[config.mk]
export PLATFORM = ihp-sg13g2
export DESIGN_NAME = lii_stream_tx_port
export DESIGN_NICKNAME = d
export VERILOG_FILES = /design/src/rtl/lii_pkg.sv /design/src/rtl/lii_sync_fifo.sv /design/src/rtl/lii_stream_tx_port.sv
export SDC_FILE = /design/constraint.sdc
export NUM_CORES = 1
export LEC_CHECK = 0
export ABC_AREA = 1
export BUFFER_PORTS_ARGS = -buffer_cell sg13g2_buf_2
export CAP_MARGIN = 10
export CORE_MARGIN = 22
export CORE_UTILIZATION = 62
export DETAILED_ROUTE_END_ITERATION = 8
export GPL_ROUTABILITY_DRIVEN = 0
export PLACE_DENSITY = 0.87
export SLEW_MARGIN = 20
export SYNTH_ARGS = -nofsm -noshare
export SYNTH_HDL_FRONTEND = slang
export SYNTH_SLANG_ARGS = --single-unit
[constraint.sdc]
create_clock -name aclk -period 1.8 [get_ports aclk]
set_input_delay 0.09 -clock aclk [delete_from_list [all_inputs] [get_ports aclk]]
set_output_delay 0.09 -clock aclk [all_outputs]
set_load 0.01 [all_outputs]
[src/rtl/lii_pkg.sv]
// Shared LII types and helpers: header ID width, default phy packing width,
// the {src, dst} header and zero-extension of kernel data onto the phy bus.
package lii_pkg;

  localparam int LII_ID_W       = 8;
  localparam int LII_PW_DEFAULT = 256;

  typedef struct packed {
    logic [LII_ID_W-1:0] src;
    logic [LII_ID_W-1:0] dst;
  } lii_hdr_t;

  // Clears every bit at or above position dw, so stale upper lanes never leak onto the phy.
  function automatic logic [LII_PW_DEFAULT-1:0] lii_pad(input logic [LII_PW_DEFAULT-1:0] data,
                                                        input int dw);
    logic [LII_PW_DEFAULT-1:0] mask;
    mask = '0;
    for (int i = 0; i < LII_PW_DEFAULT; i++) mask[i] = (i < dw);
    return data & mask;
  endfunction

endpackage

[src/rtl/lii_sync_fifo.sv]
// Single-clock first-word-fall-through FIFO with full/empty flags and an occupancy count.
// Pushes while full and pops while empty are ignored.
module lii_sync_fifo #(
  parameter int DW    = 192,
  parameter int DEPTH = 4
) (
  input  logic                     clk,
  input  logic                     rst,
  input  logic                     push,
  input  logic [DW-1:0]            wr_data,
  input  logic                     pop,
  output logic [DW-1:0]            rd_data,
  output logic                     full,
  output logic                     empty,
  output logic [$clog2(DEPTH):0]   fill
);

  localparam int AW = $clog2(DEPTH);

  logic [DW-1:0] mem [DEPTH];
  logic [AW-1:0] wr_ptr;
  logic [AW-1:0] rd_ptr;
  logic          wr_en;
  logic          rd_en;

  assign full    = (fill == (AW + 1)'(DEPTH));
  assign empty   = (fill == '0);
  assign wr_en   = push & ~full;
  assign rd_en   = pop & ~empty;
  assign rd_data = mem[rd_ptr];

  // NOTE: sequential state uses non-blocking assignments so every register samples pre-edge values.
  always_ff @(posedge clk) begin
    if (rst) begin
      wr_ptr <= '0;
      rd_ptr <= '0;
      fill   <= '0;
    end else begin
      // DEPTH is a power of two, so the pointers wrap on their own.
      if (wr_en) wr_ptr <= wr_ptr + 1'b1;
      if (rd_en) rd_ptr <= rd_ptr + 1'b1;
      case ({wr_en, rd_en})
        2'b10:   fill <= fill + 1'b1;
        2'b01:   fill <= fill - 1'b1;
        default: fill <= fill;
      endcase
    end
  end

  // NOTE: storage has no reset; entries are only readable after a write, and a reset-free array maps to RAM.
  always_ff @(posedge clk) begin
    if (wr_en) mem[wr_ptr] <= wr_data;
  end

endmodule

[src/rtl/lii_stream_tx_port.sv]
// Kernel-to-LII transmit endpoint: FIFO-buffered stream onto one phy channel plus kernel clock enable.
// Define LII_TX_STATS_EN to add saturating beat/stall counters (stat_beats, stat_stalls).
module lii_stream_tx_port
  import lii_pkg::*;
#(
  parameter int                  DW        = 192,
  parameter int                  PW        = 256,
  parameter int                  DEPTH     = 4,
  parameter int                  CE_MARGIN = 1,
  parameter logic [LII_ID_W-1:0] SRC_ID    = 8'h00,
  parameter logic [LII_ID_W-1:0] DST_ID    = 8'h00
) (
  input  logic                   aclk,
  input  logic                   arst,
  input  logic [DW-1:0]          k_tdata,
  input  logic                   k_tvalid,
  output logic                   k_tready,
  output logic [PW-1:0]          lii_out_p0_tdata,
  output logic                   lii_out_p0_tvalid,
  input  logic                   lii_out_p0_tready,
  output logic [LII_ID_W-1:0]    lii_out_p0_src,
  output logic [LII_ID_W-1:0]    lii_out_p0_dst,
  output logic                   ce,
  output logic [$clog2(DEPTH):0] fill
`ifdef LII_TX_STATS_EN
  ,
  output logic [31:0]            stat_beats,
  output logic [31:0]            stat_stalls
`endif
);

  localparam int       FW       = $clog2(DEPTH) + 1;
  localparam int       CE_LIMIT = DEPTH - 1 - CE_MARGIN;
  localparam lii_hdr_t HDR      = '{src: SRC_ID, dst: DST_ID};

  logic          push;
  logic          pop;
  logic          full;
  logic          empty;
  logic [DW-1:0] head;

  // Ready and valid come from registered occupancy only; phy tready never reaches k_tready.
  assign k_tready          = ~full & ~arst;
  assign lii_out_p0_tvalid = ~empty;
  assign push              = k_tvalid & k_tready;
  assign pop               = lii_out_p0_tvalid & lii_out_p0_tready;

  lii_sync_fifo #(
    .DW    (DW),
    .DEPTH (DEPTH)
  ) u_fifo (
    .clk     (aclk),
    .rst     (arst),
    .push    (push),
    .wr_data (k_tdata),
    .pop     (pop),
    .rd_data (head),
    .full    (full),
    .empty   (empty),
    .fill    (fill)
  );

  assign lii_out_p0_tdata = PW'(lii_pad(LII_PW_DEFAULT'(head), DW));
  assign lii_out_p0_src   = HDR.src;
  assign lii_out_p0_dst   = HDR.dst;

  // Drops while CE_MARGIN slots remain so a beat already in flight in the kernel still fits.
  assign ce = ~arst & (fill <= FW'(CE_LIMIT));

`ifdef LII_TX_STATS_EN
  always_ff @(posedge aclk) begin
    if (arst) begin
      stat_beats  <= '0;
      stat_stalls <= '0;
    end else begin
      if (pop && stat_beats != '1) stat_beats <= stat_beats + 1'b1;
      if (lii_out_p0_tvalid && !lii_out_p0_tready && stat_stalls != '1)
        stat_stalls <= stat_stalls + 1'b1;
    end
  end
`endif

endmodule

==> After elaboration in Yosys (flattened, before gate mapping) <==
Memories as Yosys holds them, arrays and structs flattened. A register that Yosys moved wholly into a read port is not among the register bits.
Cells that the tools add are included.
{ "classes": {"magnitude_cmp": 1, "bitwise": 9, "muxes": 5, "eq_ne": 3, "add_sub_neg": 4, "n_reduce_logical": 2} }
{ "ops": {"columns": ["cell", "count"], "rows": [
  ["$and A1 B1 Y1", 6],
  ["$pmux W3 S2", 1],
  ["$add A2 B1 Y2 const B", 2],
  ["$mux W2", 2],
  ["$add A3 B1 Y3 const B", 1],
  ["$eq A3 B3 Y1 const B", 1],
  ["$le A3 B2 Y1 const B", 1],
  ["$logic_not A3 Y1", 1],
  ["$not A1 Y1", 3],
  ["$sub A3 B1 Y3 const B", 1],
  ["$eq A2 B1 Y1 const B", 1],
  ["$eq A2 B2 Y1 const B", 1],
  ["$mux W1", 2],
  ["$reduce_bool A2 Y1", 1]
]} }
{ "word_totals": {"elab_cells": 28, "ram_bits": 768, "mem_count": 1, "out_inout_bits": 278, "regBits": 7, "inputBits": 196} }
{ "memory_table": {"columns": ["memory", "words", "width", "read_ports", "rd_ports_with_merged_regs", "wr", "line", "rtl"], "rows": [
  ["u_fifo.mem", 4, 192, 1, 1, 1, "lii_sync_fifo.sv:20", "logic [DW-1:0] mem [DEPTH];"]
]} }

==> Depth between registers and ports, before layout <==
Gate-level depths: netlist (run 1).
{ "depth": {"ltp_word": 7, "mapped_depth": 11, "mapped_depth_nobuf": 8} }

==> Hierarchy <==
A second synthesis (run 1) with hierarchy kept.
{ "unflattened": {"hier_cells": 3911, "area_unflattened_um2": 65521.6} }
{ "by_module_without_submodules": {"columns": ["mod", "n_inst", "cells_each", "area_per_inst_um2", "seq_area_each_um2"], "rows": [
  ["lii_sync_fifo", 1, 3821, 64866.6, 38064.3],
  ["lii_stream_tx_port", 1, 90, 655.0, 0.0]
]} }

==> Worst setup path after synthesis (run 1) <==
No wires, ideal clock.
{ "synth_timing": {"path_type": "reg2reg", "start": "reg u_fifo.fill[0]", "end": "mem u_fifo.mem[0][100]", "arrival_ps": 1000, "setup_ps": 123, "path_buffers": 4, "synth_period_minus_slack_ps": 1122, "t_required_ps": 1677, "setup_slack_ps": 678, "stages_incl_launch_ff": 12, "path_cell_list": "dfrbpq_1 -> nor2_2 -> nand2_1 -> nand3_1 -> buf_4 -> nor2_1 -> nand2b_1 -> buf_8 -> buf_8 -> buf_8 -> nand2_1 -> o21ai_1"} }
{ "synth_via": {"elab_chain_cells": 7} }
{ "synth_lines": {"columns": ["element", "line", "rtl"], "rows": [
  ["from (decl)", "lii_sync_fifo.sv:15", "output logic [$clog2(DEPTH):0] fill"],
  ["from (signal assigned)", "lii_sync_fifo.sv:43", "2'b10: fill <= fill + 1'b1;"],
  ["from (signal assigned)", "lii_sync_fifo.sv:44", "2'b01: fill <= fill - 1'b1;"],
  ["from (signal assigned)", "lii_sync_fifo.sv:45", "default: fill <= fill;"],
  ["$eq A3 B3 Y1 *", "lii_sync_fifo.sv:26", "assign full = (fill == (AW + 1)'(DEPTH));"],
  ["$not A1 Y1 *", "lii_sync_fifo.sv:28, lii_stream_tx_port.sv:43", null],
  ["$and A1 B1 Y1", "lii_stream_tx_port.sv:43", "assign k_tready = ~full & ~arst;"],
  ["$and A1 B1 Y1", "lii_stream_tx_port.sv:45", "assign push = k_tvalid & k_tready;"],
  ["$and A1 B1 Y1 *", "lii_sync_fifo.sv:28", "assign wr_en = push & ~full;"],
  ["$mux W1 *", "lii_sync_fifo.sv:52", "if (wr_en) mem[wr_ptr] <= wr_data;"],
  ["$mux W1 (not written as such) *", "lii_sync_fifo.sv:52", null],
  ["to (decl)", "lii_sync_fifo.sv:20", null]
]} }
Every way passes the cells marked *; elsewhere a longest branch is shown, timed or not.

==> results.txt, run 1 <==
----------------------------------------------------
[Yosys]
  Count of distinct cell types in the synthesized netlist ... 24
  Register area share after synthesis ... around three fifths
  Synth top area cells ... dfrbpq_1 58%, nand2_1 13%, o21ai_1 11%, a21oi_1 5.4%, a22oi_1 3.2%
  Fraction of synthesized cell area taken by the top area cell type ... between 50% and 60%
  Post-Synthesis Mean Instance Area ... 16.7 um^2
  Number of instances in the synthesized netlist ... about 3900
  Post-synth top area cell ... dfrbpq_1
  Total of flip-flops plus latches after synthesis ... between 700 and 800
  Primary FF master, synth ... dfrbpq_1
  Synth warnings ... 1
  Summed instance area of the synthesized netlist ... 0.0651 mm^2

[Outcome]
  Failing checks ... fanout limit
  Status ... finished, violations left

[Cells and area]
  Post-layout util ... between 80 and 90%
  Fin area ... 0.0835 mm^2
  Fraction of layout instances using a drive strength above 1 ... roughly an eighth
  Seq. cell area ... around 0.038 mm^2
  Commonest non-fill, non-tap cell in the layout ... nand2_1
  Top library cells by usage in the layout, fill and taps aside ... 1165 x nand2_1, 777 x tiehi, 775 x dfrbpq_1
  Count of fill cells added during filler insertion ... roughly 3600
  Antenna diode instance count ... 0
  Area of the multi-input gates ... approximately 0.021 mm^2
  Area grow syn2layout ... 28.2%
  Net total in the final layout ... between 5000 and 6000

[Min path]
  Hold WC Path Type ... in -> reg
  Worst min-delay path startpoint ... lii_out_p0_tready

[Timing]
  Max-slew violations ... 0
  Setup repair after global routing missed its margin ... true
  Final hold violation count ... 0
  Max frequency ... 597 MHz
  # setup viols final ... 0
  Clock skew after layout ... ~0.014 ns
  Slew headroom ... about nine tenths
  Transition time at the pin with the least slew margin ... roughly 0.25 ns
  Tightest hold margin ... ~0.12 ns
  Period minus WS final ... 1.68 ns
  Worst Slack Setup Final ... 0.125 ns
  Final clock period utilization by the worst path ... between 90% and 100%
  Max-fanout violation count ... 1

[Route]
  Via Count ... 34400
  Final wirelength ... 166000 um
  Mean number of vias per cell ... just over 6
  First-pass iteration count of the detailed router ... 5
  Antenna Nets Post-Route ... 0
  Wire length per cell after detailed routing ... slightly below 30 um
  Number of remaining DRC errors ... 0
  DR iter-0 viols ... between 3000 and 4000

[Critical path]
  Type of element capturing the critical path ... output pin
  Cell with the biggest individual delay on the critical path ... dfrbpq_2
  Worst path top cell family by delay ... buffers and inverters
  Arrival time at the worst endpoint ... between 1.5 and 2 ns
  Startpoint type of the worst setup path ... register
  Largest fanout of any net on the critical path ... 8
  Worst reg2reg startpoint ... u_fifo.fill[0]
  CP most frequent cell ... buf_2
  CP peak stage delay ... 0.22 ns
  CP Class ... reg -> out
  Worst path buffer plus inverter count ... 6
  Required time of the critical path ... 1.71 ns
  Worst path cell trace ... buf_1 -> buf_4 -> buf_2 -> buf_2 -> buf_2 -> a21oi_1 -> a22oi_1 -> buf_2

[Clock network]
  Max Buffers Root-to-Sink ... 3
  Deepest level of the CTS H-tree ... 4
  Reg clk slew, reported paths ... ~0.020 ns
  Worst-skew pair later-pin latency ... 0.36 ns
  CTS sink cnt ... slightly below 800
  Num CTS Buffers ... 115
  Clock tree root buffer cell ... buf_16
  CTS tree ... done

[Pwr]
  NetSw ... roughly 16 mW
  Overall power after layout ... slightly above 60 mW
  Clk network pwr share ... between 20% and 30%
  Sequential fraction of design power ... 53.3%
  Internal Power ... roughly 46 mW
  Maximum resistive drop on vdd ... approximately 17 mV
  Combinational share of power ... approximately a fifth
  Share of total power consumed by net switching ... between 20% and 30%
  Power per cell area ... between 700 and 800 mW/mm^2
  Leakage ... between 2000 and 2500 nW

[Die]
  Effective utilization at floorplan ... a little over three fifths
  Count of inserted tapcells ... 0
  Full die area ... ~0.14 mm^2
  Row count ... 85
  Core ar. ... 0.104 mm^2
  Height of the die ... ~370 um
  Horizontal die dimension ... between 300 and 400 um
  Number of ports placed on the die boundary ... around 470

[Place]
  Buffers on Ports ... between 300 and 400
  Worst slack, placed ... around 0.13 ns
  DP HPWL ... 105000 um
  Total cell area at the placement stage ... about 0.074 mm^2

[GRT]
  Via count of the first global-routing pass ... 32900
  First-pass GRT wire length ... 246000 um
  GRT Residual Overflow ... 0
  Number of antenna violations at the first check in global routing ... 0
  Largest net degree at the start of global routing ... 17
  GRT Overall Usage ... about 15%

[Run]
  Max cap viols ... 0

----------------------------------------------------
[worst min-delay path: cells and delay by family]
family	cells	cell delay, ns
AND/OR/NAND/NOR	3	0.21
buffers and inverters	2	0.14
[synthesized netlist by cell type (3+ instances only)]
library cell and n:
nand3_1 5, inv_1 200, nand2_1 1165, a22oi_1 192, a21oi_1 388, buf_1 202, buf_4 63, nor3_1 4
o21ai_1 768, nor2b_1 3, dfrbpq_1 777, nor2_1 8, buf_2 37, buf_8 81
[logic make-up (layout without fill, tap and decap cells)]
group / after synthesis / in the layout / synth area share [%]
xor+xnor: 1 / 1 / 0.0223
simple gates: 1190 / 1190 / 13.3
other cells: 2 / 857 / 0.0223
buf+inv: 585 / 1422 / 8.86
compound gates: 1348 / 1348 / 19.3
flops: 777 / 777 / 58.5
[area by class of cell]
| cell class | count | share of cell area (%) |
|---|---|---|
| inverters | 201 | 1.33 |
| repair buffers | 1090 | 13.0 |
| clock buffers | 130 | 7.07 |
| flip-flops and latches | 777 | 45.6 |
| tie cells | 857 | 7.45 |
| multi-input cells | 2539 | 25.5 |
| clock inverters | 1 | 0.00652 |
[routing by layer]
layer / part of all wire, % / vias up / GRT usage (%) / wire (um)
Metal1: - / 16100 / - / -
Metal2: 51 / 16000 / 41.2 / 84800
Metal3: 38 / 2319 / 20.4 / 62500
Metal4: 11 / 29 / 2.47 / 18500
Metal5: 0.12 / - / 0 / 199
[power groups by stage]
stage,registers (mW),clock network (mW),logic (mW)
final,32.9,15.9,12.9
after global routing,33.2,16.4,14.2
after CTS,32.7,15.6,12.2
after detailed placement,32.8,0,11.7
after global placement,32.7,0,11.2
after floorplan,32.1,0,6.96
[per-stage QoR]
step                      std cells  TNS (ns)
after floorplan                4758         0
after global placement         5261         0
after detailed placement       5262         0
after CTS                      5587         0
after global routing           5595   -0.0841
final                          5595         0
[worst paths after layout]
path / cells past startpoint / slack, ns / to
worst max-delay path: 8 / 0.12 / lii_out_p0_tdata[170]
worst min-delay path: 5 / 0.12 / register
worst max register to register: 9 / 0.13 / u_fifo.mem[1][178]
worst min register to register: 2 / 0.28 / u_fifo.mem[0][50]
[registers in the layout, indices dropped and copies added, names as in the netlist, named ones only]
signal	cells
u_fifo.fill	3
u_fifo.mem	768
u_fifo.rd_ptr	2
u_fifo.wr_ptr	2
[what timing repair did]
action | 4_1_cts | 5_1_grt
hold buffers | 194 | 0
pin swaps | 0 | 7
setup buffers | 0 | 8
setup endpoints to repair | 171 | 169
hold endpoints to repair | 766 | 0
gates resized for setup | 12 | 73
Note: power is estimated with default switching activity, not from simulation.
==> run 2: changes to the inputs <==
--- a/config.mk
+++ b/config.mk
@@ -16,4 +16,5 @@
 export SLEW_MARGIN = 20
 export SYNTH_ARGS = -nofsm -noshare
 export SYNTH_HDL_FRONTEND = slang
+export SYNTH_HIERARCHICAL = 1
 export SYNTH_SLANG_ARGS = --single-unit
==> run 2 against run 1 <==
Net effect: the flow still finishes with violations (fanout limit); clock power about the same; final area rose by 0.49%; first-iteration DRC count increased by 6.6%; critical path depth grew 3; largest power group unchanged; count of clock-buffer cells in the layout did not move; combinational power down 14%; total power is 3.0% lower; core utilization rose by 0.15 points; register-to-register slack about the same; largest cell class unchanged; die area increased by 0.55%.
==> results.txt, run 2 <==
----------------------------------------------------
[GRT]
  First-pass GRT wire length ... 249000 um (+1.2%)
  GRT Overall Usage ... 15.5% (+0.063 points)
  Metal4 routing resource usage after global routing ... 1.89% (-0.58 points)
  GR Util Metal3 ... 20.8% (+0.42 points)
  Number of antenna violations at the first check in global routing ... 0 (unchanged)
  Busiest layer in global routing ... Metal2
  Routing usage on Metal2 ... 41.5% (+0.31 points)
  Largest net degree at the start of global routing ... 17 (unchanged)
  Via count of the first global-routing pass ... 32900 (+0.076%)
  GRT Residual Overflow ... 0 (unchanged)

[Critical path]
  Largest fanout of any net on the critical path ... 8 (unchanged)
  Cell with the biggest individual delay on the critical path ... o21ai_1
  CP peak stage delay ... 0.22 ns (about the same)
  Crit path to ... u_fifo/mem[2][151]
  Worst path buffer plus inverter count ... 5 (-1)
  Worst path cell trace ... nor2_2 -> nand2_2 -> inv_1 -> nor3_2 -> inv_1 -> a21oi_2 -> nand3_1 -> buf_4 -> buf_4 -> buf_1 -> o21ai_1
  Worst reg2reg startpoint ... u_fifo/fill[0]
  Worst path top cell family by delay ... buffers and inverters
  RR Endpoint ... u_fifo/mem[2][151]
  Arrival time at the worst endpoint ... 1.86 ns (+0.27 ns)
  Critical Path Source ... u_fifo/fill[0]
  Required time of the critical path ... 1.98 ns (+0.27 ns)
  Worst reg-to-reg setup slack ... 0.13 ns (about the same)
  Worst path depth ... 11 (+3)
  Startpoint type of the worst setup path ... register
  Type of element capturing the critical path ... register
  R2r worst-path depth ... 11 (+2)
  CP Class ... reg -> reg

[Yosys]
  Synth top area cells ... dfrbpq_1 58%, nand2_1 13%, o21ai_1 11%, a21oi_1 5.3%, buf_8 4.1%
  Register area share after synthesis ... 58.1% (-0.36 points)
  Number of instances in the synthesized netlist ... 3911 (+0.20%)
  Post-synth top area cell ... dfrbpq_1
  Primary FF master, synth ... dfrbpq_1
  Summed instance area of the synthesized netlist ... 0.0655 mm^2 (+0.62%)
  Total of flip-flops plus latches after synthesis ... 777 (unchanged)
  Count of distinct cell types in the synthesized netlist ... 23 (-4.2%)
  Most numerous cell in the Yosys netlist ... nand2_1
  Post-Synthesis Mean Instance Area ... 16.8 um^2 (+0.42%)
  Fraction of synthesized cell area taken by the top area cell type ... 58.1% (-0.36 points)
  Most frequent cells after synthesis ... 1164 x nand2_1, 777 x dfrbpq_1, 769 x o21ai_1
  Synth warnings ... 4 (+3)

[Route]
  Via Count ... 35000 (+1.7%)
  First-pass iteration count of the detailed router ... 5 (unchanged)
  Number of remaining DRC errors ... 0 (unchanged)
  DR WL Metal4 ... 18100 um (-2.5%)
  Wire length per cell after detailed routing ... 29.9 um (+0.87%)
  Final wirelength ... 168000 um (+1.3%)
  Wire length the detailed router placed on Metal2 ... 85900 um (+1.3%)
  DR iter-0 viols ... 3384 (+6.6%)
  Routed Metal3 length ... 64000 um (+2.4%)
  Antenna Nets Post-Route ... 0 (unchanged)
  Mean number of vias per cell ... 6.24 (+1.3%)

[Place]
  Worst slack, placed ... 0.00217 ns (-0.126 ns)
  Buffers on Ports ... 393 (unchanged)
  DP HPWL ... 106000 um (+1.1%)
  Total cell area at the placement stage ... 0.0746 mm^2 (+0.60%)

[Clock network]
  CTS sink cnt ... 777 (unchanged)
  Max Buffers Root-to-Sink ... 3 (unchanged)
  Worst-skew pair later-pin latency ... 0.36 ns (about the same)
  Clock tree root buffer cell ... buf_16
  CTS tree ... done
  Num CTS Buffers ... 115 (unchanged)
  Deepest level of the CTS H-tree ... 4 (unchanged)
  Reg clk slew, reported paths ... 0.03 ns (about the same)

[Cells and area]
  Fraction of layout instances using a drive strength above 1 ... 12.6% (+0.70 points)
  Commonest non-fill, non-tap cell in the layout ... nand2_1
  Count of fill cells added during filler insertion ... 3518 (-1.3%)
  Top register by number of flip-flops ... u_fifo/mem
  Registers with the most flip-flops ... u_fifo/mem x768, u_fifo/fill x3
  Net total in the final layout ... 5800 (+0.40%)
  Post-layout util ... 80.3% (+0.15 points)
  Top library cells by usage in the layout, fill and taps aside ... 1163 x nand2_1, 777 x tiehi, 774 x dfrbpq_1
  Area grow syn2layout ... 28.0%
  Fin area ... 0.0839 mm^2 (+0.49%)
  Max reg flops ... 768 (unchanged)
  Seq. cell area ... 0.0381 mm^2 (about the same)
  Area of the multi-input gates ... 0.0213 mm^2 (+0.20%)
  Antenna diode instance count ... 0 (unchanged)

[Timing]
  Setup_tns ... 0 ns (unchanged)
  Slew headroom ... 89.5% (-0.69 points)
  Max-slew violations ... 0 (unchanged)
  Final hold violation count ... 0 (unchanged)
  # setup viols final ... 0 (unchanged)
  Final clock period utilization by the worst path ... 93.0% (about the same)
  Setup repair after global routing missed its margin ... true
  Worst Slack Setup Final ... 0.125 ns (+0.000587 ns)
  Max-fanout violation count ... 1 (unchanged)
  Period minus WS final ... 1.67 ns (-0.000587 ns)
  Transition time at the pin with the least slew margin ... 0.262 ns (+0.0172 ns)
  Clock skew after layout ... 0.0159 ns (+0.00189 ns)
  Max frequency ... 597 MHz (about the same)

[Die]
  Row count ... 85 (unchanged)
  Height of the die ... 369 um (+0.27%)
  Count of inserted tapcells ... 0 (unchanged)
  Number of ports placed on the die boundary ... 474 (unchanged)
  Horizontal die dimension ... 369 um (+0.27%)
  Full die area ... 0.136 mm^2 (+0.55%)
  Core ar. ... 0.104 mm^2 (+0.30%)
  Effective utilization at floorplan ... 62.8% (+0.20 points)

[Pwr]
  Power per cell area ... 714 mW/mm^2 (-3.5%)
  Maximum resistive drop on vdd ... 13.4 mV (-21%)
  Leakage ... 2020 nW (+0.29%)
  Overall power after layout ... 59.9 mW (-3.0%)

[Min path]
  Hold WC Path Type ... in -> reg
  Worst Hold Depth ... 3 (-2)

[Outcome]
  Status ... finished, violations left
  Failing checks ... fanout limit

[Run]
  Max cap viols ... 0 (unchanged)

----------------------------------------------------
run 2: changes by cell type after synthesis, moves of 2 or more:
cell and change:
a21oi_1 -2, buf_1 -38, buf_2 +41, buf_4 -35, buf_8 +32, inv_1 +6
nand2_2 +3, nor2_2 +2, nor3_1 +2
run 2: worst min-delay path by stage:
stage	start	end	slack, ns
after detailed placement	u_fifo/mem[0][3]	u_fifo/mem[0][3]	0.28
after global routing	k_tdata[58]	u_fifo/mem[2][58]	0.03
final	k_tdata[58]	u_fifo/mem[2][58]	0.05
after global placement	u_fifo/mem[2][182]	u_fifo/mem[2][182]	0.28
after CTS	k_tdata[58]	u_fifo/mem[2][58]	0.0003
after floorplan	arst	k_tready	0.22
run 2: metrics by stage:
stage | std cells | hold slack, ns
2_1_floorplan | 4766 | 0.218
3_5_place_dp | 5292 | 0.281
5_1_grt | 5618 | 0.0295
6_report | 5618 | 0.0470
4_1_cts | 5614 | 0.000331
3_3_place_gp | 5287 | 0.276
run 2: cell type report:
cell class | count | share of cell area (%)
clock buffers | 130 | 7.03
tie cells | 857 | 7.42
flip-flops and latches | 777 | 45.4
multi-input cells | 2542 | 25.4
clock inverters | 1 | 0.00649
repair buffers | 1105 | 13.4
inverters | 206 | 1.35
run 2: timing repair:
| item | in CTS | in global routing |
|---|---|---|
| hold buffers | 190 | 0 |
| resized for setup | 22 | 79 |
| setup buffers | 1 | 4 |
| endpoints found under the hold margin | 738 | 0 |
| pin swaps | 1 | 11 |
| setup endpoints to repair | 157 | 425 |
run 2: logic make-up (layout without fill, tap and decap cells):
| logic type | after synthesis | count (layout) | synth area share [%] |
|---|---|---|---|
| XOR/XNOR | 2 | 2 | 0.0443 |
| AO/OA/AOI/OAI | 1348 | 1348 | 19.2 |
| flip-flops | 777 | 777 | 58.1 |
| AND/OR/NAND/NOR | 1192 | 1192 | 13.3 |
| buffers and inverters | 590 | 1442 | 9.37 |
| other | 2 | 857 | 0.0222 |
run 2: per-layer routing:
| metal | vias up | share of wire, % |
|---|---|---|
| Metal1 | 16200 | - |
| Metal3 | 2499 | 38 |
| Metal5 | - | 0.11 |
| Metal4 | 39 | 11 |
| Metal2 | 16300 | 51 |
run 2: worst min-delay path, stage by stage:
cell and delay, ns:
buf_2 0.06, inv_1 0.11, o21ai_1 0.09
run 2: power by group:
part	switching, mW	internal [mW]
clock network	5.40	10.5
logic	6.78	4.30
registers	2.18	30.7
==> run 3: changes to the inputs <==
--- a/config.mk
+++ b/config.mk
@@ -5,14 +5,13 @@
 export SDC_FILE = /design/constraint.sdc
 export NUM_CORES = 1
 export LEC_CHECK = 0
-export ABC_AREA = 1
 export BUFFER_PORTS_ARGS = -buffer_cell sg13g2_buf_2
 export CAP_MARGIN = 10
 export CORE_MARGIN = 22
 export CORE_UTILIZATION = 62
 export DETAILED_ROUTE_END_ITERATION = 8
 export GPL_ROUTABILITY_DRIVEN = 0
-export PLACE_DENSITY = 0.87
+export PLACE_DENSITY = 0.88
 export SLEW_MARGIN = 20
 export SYNTH_ARGS = -nofsm -noshare
 export SYNTH_HDL_FRONTEND = slang
==> run 3 against run 2 <==
Net effect: the run still ends with fanout limit unresolved; via count down 37%; register-to-register slack better by 0.02 ns; clock skew up 0.0031 ns; critical path type unchanged.
==> results.txt, run 3 <==
----------------------------------------------------
[Outcome]
  Failing checks ... fanout limit
  Status ... finished, violations left

[Timing]
  Worst Slack Setup Final ... 0.144 ns (+0.0190 ns)
  Transition time at the pin with the least slew margin ... 0.306 ns (+0.0433 ns)
  Max-slew violations ... 0 (unchanged)
  Final hold violation count ... 0 (unchanged)
  Clock skew after layout ... 0.0191 ns (+0.00313 ns)
  Max-fanout violation count ... 1 (unchanged)
  Slew headroom ... 87.8% (-1.7 points)
  Final clock period utilization by the worst path ... 92.0% (-1.1 points)
  Period minus WS final ... 1.66 ns (-0.0190 ns)
  Max frequency ... 604 MHz (+1.1%)
  Tightest hold margin ... 0.118 ns (+0.0713 ns)
  Setup repair after global routing missed its margin ... false
  # setup viols final ... 0 (unchanged)

[Route]
  First-pass iteration count of the detailed router ... 5 (unchanged)
  Final wirelength ... 144000 um (-14%)
  Routed Metal3 length ... 55500 um (-13%)
  Via Count ... 22200 (-37%)
  DR iter-0 viols ... 1357 (-60%)
  Top sig layer ... Metal5
  Wire length the detailed router placed on Metal2 ... 82800 um (-3.6%)
  Mean number of vias per cell ... 6.15 (-1.4%)
  Number of remaining DRC errors ... 0 (unchanged)
  Wire length per cell after detailed routing ... 39.9 um (+33%)
  Antenna Nets Post-Route ... 0 (unchanged)
  DR WL Metal4 ... 5850 um (-68%)

[Yosys]
  Register area share after synthesis ... 60.1% (+2.0 points)
  Total of flip-flops plus latches after synthesis ... 777 (unchanged)
  Post-Synthesis Mean Instance Area ... 31.5 um^2 (+88%)
  Synth top area cells ... dfrbpq_1 60%, mux2_1 22%, mux4_1 12%, buf_16 2.4%, buf_1 1.2%
  Number of instances in the synthesized netlist ... 2011 (-49%)
  Synth warnings ... 4 (unchanged)
  Primary FF master, synth ... dfrbpq_1
  Post-synth top area cell ... dfrbpq_1
  Fraction of synthesized cell area taken by the top area cell type ... 60.1% (+2.0 points)
  Most frequent cells after synthesis ... 777 x dfrbpq_1, 769 x mux2_1, 192 x mux4_1
  Count of distinct cell types in the synthesized netlist ... 30 (+30%)
  Summed instance area of the synthesized netlist ... 0.0633 mm^2 (-3.3%)
  Most numerous cell in the Yosys netlist ... dfrbpq_1

[Pwr]
  Power per cell area ... 623 mW/mm^2 (-13%)
  Combinational share of power ... 10.6% (-7.9 points)
  NetSw ... 9.01 mW (-37%)
  Share of total power consumed by net switching ... 17.8% (-6.2 points)
  Internal Power ... 41.6 mW (-8.6%)
  Leakage ... 2060 nW (+1.7%)
  Overall power after layout ... 50.6 mW (-15%)
  Clk network pwr share ... 31.3% (+4.8 points)
  Maximum resistive drop on vdd ... 11.8 mV (-12%)
  Sequential fraction of design power ... 58.1% (+3.1 points)

[Cells and area]
  Commonest non-fill, non-tap cell in the layout ... tiehi
  Fin area ... 0.0812 mm^2 (-3.1%)
  Top register by number of flip-flops ... u_fifo/mem
  Registers with the most flip-flops ... u_fifo/mem x768, u_fifo/fill x3
  Antenna diode instance count ... 0 (unchanged)
  Fraction of layout instances using a drive strength above 1 ... 18.4% (+5.8 points)
  Area grow syn2layout ... 28.3%
  Max reg flops ... 768 (unchanged)
  Top library cells by usage in the layout, fill and taps aside ... 777 x tiehi, 776 x dfrbpq_1, 769 x mux2_1
  Net total in the final layout ... 3794 (-35%)

[Die]
  Effective utilization at floorplan ... 62.5% (-0.27 points)
  Core ar. ... 0.101 mm^2 (-2.9%)
  Height of the die ... 364 um (-1.5%)
  Horizontal die dimension ... 364 um (-1.5%)
  Row count ... 84 (-1.2%)
  Full die area ... 0.132 mm^2 (-2.9%)
  Number of ports placed on the die boundary ... 474 (unchanged)
  Count of inserted tapcells ... 0 (unchanged)

[Critical path]
  Largest fanout of any net on the critical path ... 8 (unchanged)
  Type of element capturing the critical path ... register
  Arrival time at the worst endpoint ... 1.89 ns (+0.03 ns)
  R2r worst-path depth ... 10 (-1)
  Required time of the critical path ... 2.03 ns (+0.05 ns)
  Startpoint type of the worst setup path ... register
  CP Class ... reg -> reg

[Clock network]
  Num CTS Buffers ... 115 (unchanged)
  Worst-skew pair later-pin latency ... 0.36 ns (about the same)
  CTS sink cnt ... 777 (unchanged)
  Clock tree root buffer cell ... buf_16
  Max Buffers Root-to-Sink ... 3 (unchanged)
  CTS tree ... done
  Deepest level of the CTS H-tree ... 4 (unchanged)
  Post-CTS setup buffer count ... 0 (-1)
  Reg clk slew, reported paths ... 0.02 ns (about the same)

[GRT]
  GRT Overall Usage ... 13.8% (-1.7 points)
  Largest net degree at the start of global routing ... 17 (unchanged)
  GRT Residual Overflow ... 0 (unchanged)
  Number of antenna violations at the first check in global routing ... 0 (unchanged)
  First-pass GRT wire length ... 206000 um (-17%)
  Via count of the first global-routing pass ... 23900 (-27%)

[Place]
  Total cell area at the placement stage ... 0.0720 mm^2 (-3.4%)
  DP HPWL ... 94000 um (-11%)
  Buffers on Ports ... 393 (unchanged)
  Worst slack, placed ... -0.0355 ns (-0.0377 ns)

[Run]
  Max cap viols ... 0 (unchanged)

[Min path]
  Hold WC Path Type ... in -> reg
  Worst Hold Depth ... 5 (+2)

----------------------------------------------------
run 3: cell count changes in the layout (fill, tap and decap cells not counted), sizes merged, moves of 192 or more:
| cell | change |
|---|---|
| nand2 | -1164 |
| mux2 | +769 |
| o21ai | -765 |
| a21oi | -380 |
| buf | -273 |
| inv | -203 |
| a22oi | -192 |
| mux4 | +192 |
run 3: final cells by class:
class / instances / area [um^2]
Inverter: 3 / 16.3
Fill cell: 2994 / 20100
Clock buffer: 130 / 5900
Timing Repair Buffer: 835 / 9290
Sequential cell: 777 / 38100
Tie cell: 857 / 6220
Clock inverter: 1 / 5.44
Multi-Input combinational cell: 1009 / 21800
run 3: critical path, cell delays in order (launching register included):
cell	delay, ns
dfrbpq_1	0.19
nand2b_2	0.11
nor2_1	0.05
nor2_2	0.07
and2_1	0.12
o21ai_1	0.13
nor3_2	0.17
buf_8	0.15
buf_2	0.16
buf_1	0.18
mux2_1	0.20
run 3: routing by layer:
metal	track usage [%]	up-vias
Metal1	-	10600
Metal4	0.962	2
Metal5	0	-
Metal2	37.0	11000
Metal3	19.1	660
run 3: logic make-up (layout without fill, tap and decap cells):
logic type / count (synthesis) / after routing / synth area share [%]
other: 2 / 857 / 0.0229
AO/OA/AOI/OAI: 11 / 11 / 0.175
AND/OR/NAND/NOR: 34 / 34 / 0.527
XOR/XNOR: 3 / 3 / 0.0687
multiplexers: 961 / 961 / 33.6
flip-flops: 777 / 777 / 60.1
buffers and inverters: 223 / 969 / 5.53
run 3: through the flow:
| step | std cells | TNS [ns] | util (%) |
|---|---|---|---|
| 2_1_floorplan | 2866 | 0 | - |
| 3_3_place_gp | 3285 | 0 | 71.1 |
| 3_5_place_dp | 3288 | -0.213 | 71.1 |
| 4_1_cts | 3612 | 0 | 80.0 |
| 5_1_grt | 3612 | 0 | 80.2 |
| 6_report | 3612 | 0 | 80.2 |
run 3: what timing repair did:
item	CTS	global route
endpoints found under the setup margin	19	181
endpoints found under the hold margin	771	0
hold buffers	193	0
cloned	0	0
gates resized for setup	3	44
pin swaps	0	1
run 3: worst paths after layout:
check	start	slack (ns)	to
setup / recovery	u_fifo/fill[0]	0.14	u_fifo/mem[0][15]
hold / removal	lii_out_p0_tready	0.12	register
setup reg to reg	u_fifo/fill[0]	0.14	u_fifo/mem[0][15]
hold reg to reg	u_fifo/mem[2][116]	0.31	u_fifo/mem[2][116]
run 3: power groups by stage:
stage	registers, mW	logic [mW]	clock network [mW]
detailed placement	29.4	4.75	0
floorplan	28.8	3.36	0
CTS	29.3	5.14	15.6
finish	29.4	5.37	15.8
global route	29.6	5.72	16.4
global placement	29.1	4.60	0
